`config.mk`:
```
export PLATFORM = asap7
export DESIGN_NAME = fp_to_gp_wb_buffer
export DESIGN_NICKNAME = d
export VERILOG_FILES = /design/src/rtl/fp_to_gp_wb_buffer.sv
export SDC_FILE = /design/constraint.sdc
export NUM_CORES = 1
export LEC_CHECK = 0
export BUFFER_PORTS_ARGS = -buffer_cell BUFx2_ASAP7_75t_R
export CORE_UTILIZATION = 40
export CORNER = TC
export CTS_CLUSTER_DIAMETER = 15
export DETAILED_ROUTE_END_ITERATION = 16
export PLACE_DENSITY = 0.59
export SLEW_MARGIN = 20
export SYNTH_ARGS = -nofsm -noshare
export SYNTH_HDL_FRONTEND = slang
export SYNTH_SLANG_ARGS = --single-unit
```
`constraint.sdc`:
```
# times in ps, capacitances in fF
create_clock -name clk -period 410 [get_ports clk]
set_input_delay 20.5 -clock clk [delete_from_list [all_inputs] [get_ports clk]]
set_output_delay 20.5 -clock clk [all_outputs]
set_load 5 [all_outputs]
```
`src/rtl/fp_to_gp_wb_buffer.sv`:
```
// Writeback decoupling FIFO between the FP-to-GP unit and the integer writeback arbiter.
// Every output is driven from registered state, so the arbiter's ack never reaches the unit's ack.
module fp_to_gp_wb_buffer #(
  parameter int DEPTH      = 2,
  parameter int ID_WIDTH   = 3,
  parameter int DATA_WIDTH = 32,
  localparam int PTR_W     = $clog2(DEPTH),
  localparam int CNT_W     = $clog2(DEPTH) + 1
) (
  input  logic                  clk,
  input  logic                  rst,
  input  logic                  in_done,
  input  logic [ID_WIDTH-1:0]   in_id,
  input  logic [DATA_WIDTH-1:0] in_rd,
  output logic                  in_ack,
  output logic                  wb_done,
  output logic [ID_WIDTH-1:0]   wb_id,
  output logic [DATA_WIDTH-1:0] wb_rd,
  input  logic                  wb_ack,
  output logic [CNT_W-1:0]      occupancy
);

  logic [CNT_W-1:0]      r_count;
  logic [PTR_W-1:0]      r_wr_ptr;
  logic [PTR_W-1:0]      r_rd_ptr;
  logic [ID_WIDTH-1:0]   r_id_mem [DEPTH];
  logic [DATA_WIDTH-1:0] r_rd_mem [DEPTH];

  logic w_full;
  logic w_empty;
  logic w_push;
  logic w_pop;

  // Full and empty come from the count alone; the pointers simply wrap.
  assign w_full  = (r_count == CNT_W'(DEPTH));
  assign w_empty = (r_count == '0);

  assign in_ack    = !rst && !w_full;
  assign wb_done   = !w_empty;
  assign wb_id     = r_id_mem[r_rd_ptr];
  assign wb_rd     = r_rd_mem[r_rd_ptr];
  assign occupancy = r_count;

  assign w_push = in_done && in_ack;
  assign w_pop  = wb_done && wb_ack;

  always_ff @(posedge clk) begin
    if (rst) begin
      r_count  <= '0;
      r_wr_ptr <= '0;
      r_rd_ptr <= '0;
      for (int i = 0; i < DEPTH; i++) begin
        r_id_mem[i] <= '0;
        r_rd_mem[i] <= '0;
      end
    end else begin
      if (w_push) begin
        r_id_mem[r_wr_ptr] <= in_id;
        r_rd_mem[r_wr_ptr] <= in_rd;
        r_wr_ptr           <= r_wr_ptr + PTR_W'(1);
      end
      if (w_pop) begin
        r_rd_ptr <= r_rd_ptr + PTR_W'(1);
      end
      case ({w_push, w_pop})
        2'b10:   r_count <= r_count + CNT_W'(1);
        2'b01:   r_count <= r_count - CNT_W'(1);
        default: r_count <= r_count;
      endcase
    end
  end

`ifndef SYNTHESIS
  always @(posedge clk) begin
    if (!rst) begin
      assert (!(w_push && w_full)) else $error("push into full buffer");
      assert (!(w_pop && w_empty)) else $error("pop from empty buffer");
      assert (r_count <= CNT_W'(DEPTH)) else $error("count exceeds depth");
    end
  end
`endif

endmodule

```
==> results of run 1 <==
through the flow:
step	std cells	util	hold WS, ps	cell area, um^2
floorplan	342	-	17.7	44.4
global placement	471	0.470	39.9	50.5
detailed placement	471	0.470	39.2	50.5
CTS	561	0.538	4.08	57.8
global route	561	0.538	0.405	57.8
finish	561	0.538	5.63	57.8
worst min path at each step:
| stage | start | endpoint | slack [ps] | cells after the start |
|---|---|---|---|---|
| after global routing | in_rd[14] | r_rd_mem[1][14]$_SDFFCE_PN0P_ | 0.4 | 4 |
| after CTS | in_rd[14] | r_rd_mem[0][14]$_SDFFCE_PN0P_ | 4 | 4 |
| final | in_rd[14] | r_rd_mem[1][14]$_SDFFCE_PN0P_ | 6 | 4 |
| after global placement | rst | occupancy[0]$_SDFFE_PP0P_ | 40 | 2 |
| after floorplan | rst | occupancy[0]$_SDFFE_PP0P_ | 18 | 1 |
| after detailed placement | rst | occupancy[0]$_SDFFE_PP0P_ | 39 | 2 |
timing repair:
| action | in CTS | in global routing |
|---|---|---|
| hold buffers | 74 | 0 |
| hold endpoints to repair | 74 | 0 |
| setup endpoints to repair | 0 | 0 |
kinds of logic (layout without fill, tap and decap cells):
logic type      Yosys count  in the layout
compound gates          116            116
buf+inv                 104            247
flops                    75             75
simple gates             47             47
cell usage after synthesis:
master,number
AND2x2,1
AND3x1,3
AND4x1,1
AO21x1,2
AO32x1,70
AOI21x1,1
BUFx2,22
BUFx3,6
DFFHQNx1,75
INVx1,75
INVx5,1
NAND2x1,38
NOR2x1,2
OA211x2,2
OA21x2,41
OR3x1,2
sequential cells by signal, indices dropped and copies added, names as in the netlist, named ones only:
signal and flops:
r_id_mem 6, occupancy 2, r_rd_mem 64, r_rd_ptr 1, r_wr_ptr 1
worst register-to-register path: stages (launching register included):
cell and delay (ps):
DFFHQNx1 88, INVx5 15, AO21x1 32, NOR2x1 14, BUFx3 70, AO32x1 57
final cells by class:
cell class	instances	area (um^2)	share of cell area
timing repair buffer	155	11.4	0.198
clock buffer	13	1.62	0.0280
inverter	76	3.38	0.0585
multi-input combinational	163	17.0	0.294
tap	76	2.22	0.0383
clock inverter	3	0.277	0.00479
sequential	75	21.9	0.379
metal layers:
layer	global-route usage	vias to the layer above	part of all wire	wire length [um]
M1	-	1466	-	-
M2	0.155	1836	0.39	339
M3	0.137	173	0.46	407
M4	0.0326	41	0.11	98
M5	0.0256	0	0.040	35
M6	0	0	0	0
M7	0	-	0	0
report_power, final:
group / internal (uW) / switching (uW)
registers: 233 / 8.97
logic: 55.4 / 66.8
clock network: 74.9 / 78.4
total: 363 / 154
==> impl_metrics.ini, run 1 <==
[critical_path]
worstPathArrival_ps = 326
critical_path_class = reg2out
cp_max_fo = 46
rr_endpoint = r_rd_mem[1][19]$_SDFFCE_PN0P_
timing.rr.start = occupancy[1]$_SDFFE_PP0P_
critPathCapture = wb_rd[25]
worst-path-buf-inv = 2
slowest_delay_ps = 116
worstRegToRegCells = 5
cp-start-kind = flop
cp.depth = 4
r2r_slack_ps = 120
crit_path_end_kind = primary output
required_ps = 390
slowest_stage = DFFHQNx2
crit_family = flip-flops
crit_chain = BUFx6f > NAND2x1 > OA21x2 > BUFx2

[timing]
setup_viol = 0
hold_viol_final = 0
slew_violations = 0
worst_slew_pin_slew_ps = 156
setup_tns_ps = 0
min_period_ps = 346
rsz0062_at_grt = false
period_share = 0.845
slew_headroom = 0.514
clock_skew_ps = 6.08
max_freq_ghz = 2.89
layout_setup_ws_ps = 63.7

[route]
drt_wl_total_um = 880
vias_per_cell = 6.27
drc = 0
first_pass_iters = 3
vias = 3516
drt_iter0_drc = 87
wire_per_inst_um = 1.57
ant_nets = 0

[logic_synthesis]
synth.distinct_cells = 16
synth_comb_area_leader = compound AO/OA/AOI/OAI gates
synthCells = 342
synthSimpleGateAreaFrac = 0.0930
synth_fa_ha_area_frac = 0
syn_avg_cell_area_um2 = 0.130
synth-seq-area-share = 0.493
synth_compound_area_frac = 0.290
yosys-top-cells-area = DFFHQNx1 49%, AO32x1 18%, OA21x2 9.4%
synth_area_um2 = 44.4
ys_ff_latch = 75
synth_area_leader_cell = DFFHQNx1
synth_xor_area_frac = 0
synth_top_area_share = 0.493
ys.warnings.count = 1
synth_nets = 381

[job]
drv_cap = 0

[cts]
path_clk_slew_ps = 40
cts_post_setup_buffers_inserted = 0
cts_buffers = 9
cts_tree = built
cts_buffer_depth = 2
root_buffer = BUFx2
cts_resized = 0
htree_levels = 3
cts_num_sinks = 75
clkLatencyLatePin_ps = 64

[min_path]
worstHoldPathType = in2reg

[floorplan]
rows = 38
die-area_um2 = 157
core_um2 = 107
die_h_um = 12.5
die_w_um = 12.5
initial_utilization = 0.413
io_pins = 78

[cells_and_area]
syn_to_final_growth_pct = 30.2
final_common_cell = BUFx2
final_cell_mix = 160 x BUFx2, 75 x INVx1, 74 x DFFHQNx1, 70 x AO32x1, 41 x OA21x2
nFillCells = 589
antenna_cells = 0
nets = 519
final_layout_size_suffix_gt1_frac = 0.447

[placed_design]
io_buffers = 77
dp_slack_ps = 136
gp_congestion = 0.517
hpwl_um = 527

[grt]
grt_pass1_vias = 3408
grt_max_degree = 72
grt_pass1_wl_um = 1450
overflow = 0
track_usage = 0.0713

[power_and_ir_drop]
ir_drop_mv = 3.40
leakage_uw = 0.0491
p_per_area_nw_per_um2 = 8950
p_total_uw = 517

[run_status]
status = finished, final reports clean
No activity file was read; power rests on OpenSTA's default activity.
==> inputs of run 2 (changes only) <==
==> constraint.sdc (replaced) <==
# times in ps, capacitances in fF
create_clock -name clk -period 360 [get_ports clk]
set_input_delay 18 -clock clk [delete_from_list [all_inputs] [get_ports clk]]
set_output_delay 18 -clock clk [all_outputs]
set_load 5 [all_outputs]
==> run 2 against run 1 <==
Non-clock buffer count is 7 higher. Worst setup slack worse by 4.5 ps. First-iteration DRC count up 2.3%. Clock power fell by 17%. Core utilization decreased by 0.11 points. Cell count grew 1.2%. Sequential cell count is the same. Sequential share of layout area grew 0.077 points. Die area unchanged. Sequential power increased by 13%. Design area is 0.20% lower. Largest cell class unchanged. Largest power group unchanged.
==> impl_metrics.ini, run 2 (synthesis gave the netlist of run 1 again) <==
[placed_design]
dp_slack_ps = 97.6
io_buffers = 77
hpwl_um = 528
dpl_cell_area_um2 = 50.6
gp_congestion = 0.515

[power_and_ir_drop]
leakage_uw = 0.0485
ir_drop_mv = 2.93
p_total_uw = 543
p_per_area_nw_per_um2 = 9420

[cells_and_area]
nets = 526
largest_register = r_rd_mem
antenna_cells = 0
final_common_cell = BUFx2
final_area_um2 = 57.7
final_layout_size_suffix_gt1_frac = 0.455
largest_reg_flops = 64
syn_to_final_growth_pct = 30.0
final_cell_mix = 167 x BUFx2, 75 x INVx1, 74 x DFFHQNx1, 70 x AO32x1, 41 x OA21x2
final_util = 0.537

[route]
first_pass_iters = 3
wire_per_inst_um = 1.57
vias = 3572
vias_per_cell = 6.29
ant_nets = 0
drt_iter0_drc = 89
drt_wl_total_um = 890
drc = 0

[timing]
layout_setup_ws_ps = 59.2
hold_viol_final = 0
slew_headroom = 0.558
setup_viol = 0
period_share = 0.836
worst_slew_pin_slew_ps = 141
setup_tns_ps = 0
slew_violations = 0
clock_skew_ps = 4.97
max_freq_ghz = 3.32
rsz0062_at_grt = false
min_period_ps = 301

[min_path]
worstHoldPathType = in2reg

[critical_path]
cp_max_fo = 46
crit_path_end_kind = primary output
slowest_delay_ps = 66
cp-start-kind = flop
crit_family = buffers and inverters
crit_chain = BUFx3 > NAND2x1 > OA21x2 > BUFx2
slowest_stage = DFFHQNx2
required_ps = 342
critical_path_class = reg2out
worst-path-buf-inv = 2
worstPathArrival_ps = 283

[cts]
cts_buffers = 9
cts_tree = built
clkLatencyLatePin_ps = 63
cts_num_sinks = 75
htree_levels = 3
cts_resized = 0
cts_buffer_depth = 2
root_buffer = BUFx2
path_clk_slew_ps = 37

[grt]
track_usage = 0.0720
overflow = 0
grt_pass1_wl_um = 1440
grt_pass1_vias = 3417
grt_max_degree = 72

[floorplan]
core_um2 = 107
rows = 38
die-area_um2 = 157
die_w_um = 12.5
die_h_um = 12.5
io_pins = 78
initial_utilization = 0.413

[job]
drv_cap = 0

[run_status]
status = finished, final reports clean
==> run 2: power by group <==
part	switching (uW)	leakage [uW]	internal [uW]	total, uW
Combinational	78.4	0.0305	64.2	143
Sequential	8.20	0.0168	265	273
Clock	85.1	0.00126	42.3	127
==> run 2: worst paths after layout <==
kind | slack, ps | cells past startpoint | to | from
worst max-delay path | 59 | 4 | wb_rd[26] | flop
worst min-delay path | 6 | 4 | r_rd_mem[1][31]$_SDFFCE_PN0P_ | in_rd[31]
worst max register to register | 90 | 4 | r_rd_mem[1][23]$_SDFFCE_PN0P_ | occupancy[1]$_SDFFE_PP0P_
worst min register to register | 62 | 2 | r_rd_mem[1][27]$_SDFFCE_PN0P_ | r_rd_mem[1][27]$_SDFFCE_PN0P_
==> run 2: stage by stage <==
step / hold WS [ps] / cells
floorplan: 15.2 / 342
global placement: 37.1 / 472
detailed placement: 37.2 / 472
CTS: 2.10 / 562
global route: 0.0702 / 568
finish: 5.64 / 568
==> run 2: layout make-up <==
class                   instances  area [um^2]
fillers                       616         49.8
flip-flops and latches         75         21.9
multi-input cells             163         17.0
repair buffers                162         11.9
inverters                      76         3.38
well taps                      76         2.22
clock buffers                  12        0.962
clock inverters                 4        0.292
==> run 2: layer usage <==
layer,track usage,up-vias,wire (um)
M1,-,1480,-
M2,0.152,1856,345
M3,0.140,192,404
M4,0.0352,44,102
M5,0.0275,0,39
M6,0,0,0
M7,0,-,0
==> run 2: what timing repair did <==
item / CTS / global route
setup buffers: 0 / 0
hold buffers: 74 / 6
hold endpoints to repair: 74 / 8
==> run 2: worst min-delay path, stage by stage <==
cell and delay [ps]:
BUFx2 15, BUFx2 17, BUFx2 18, AO32x1 22
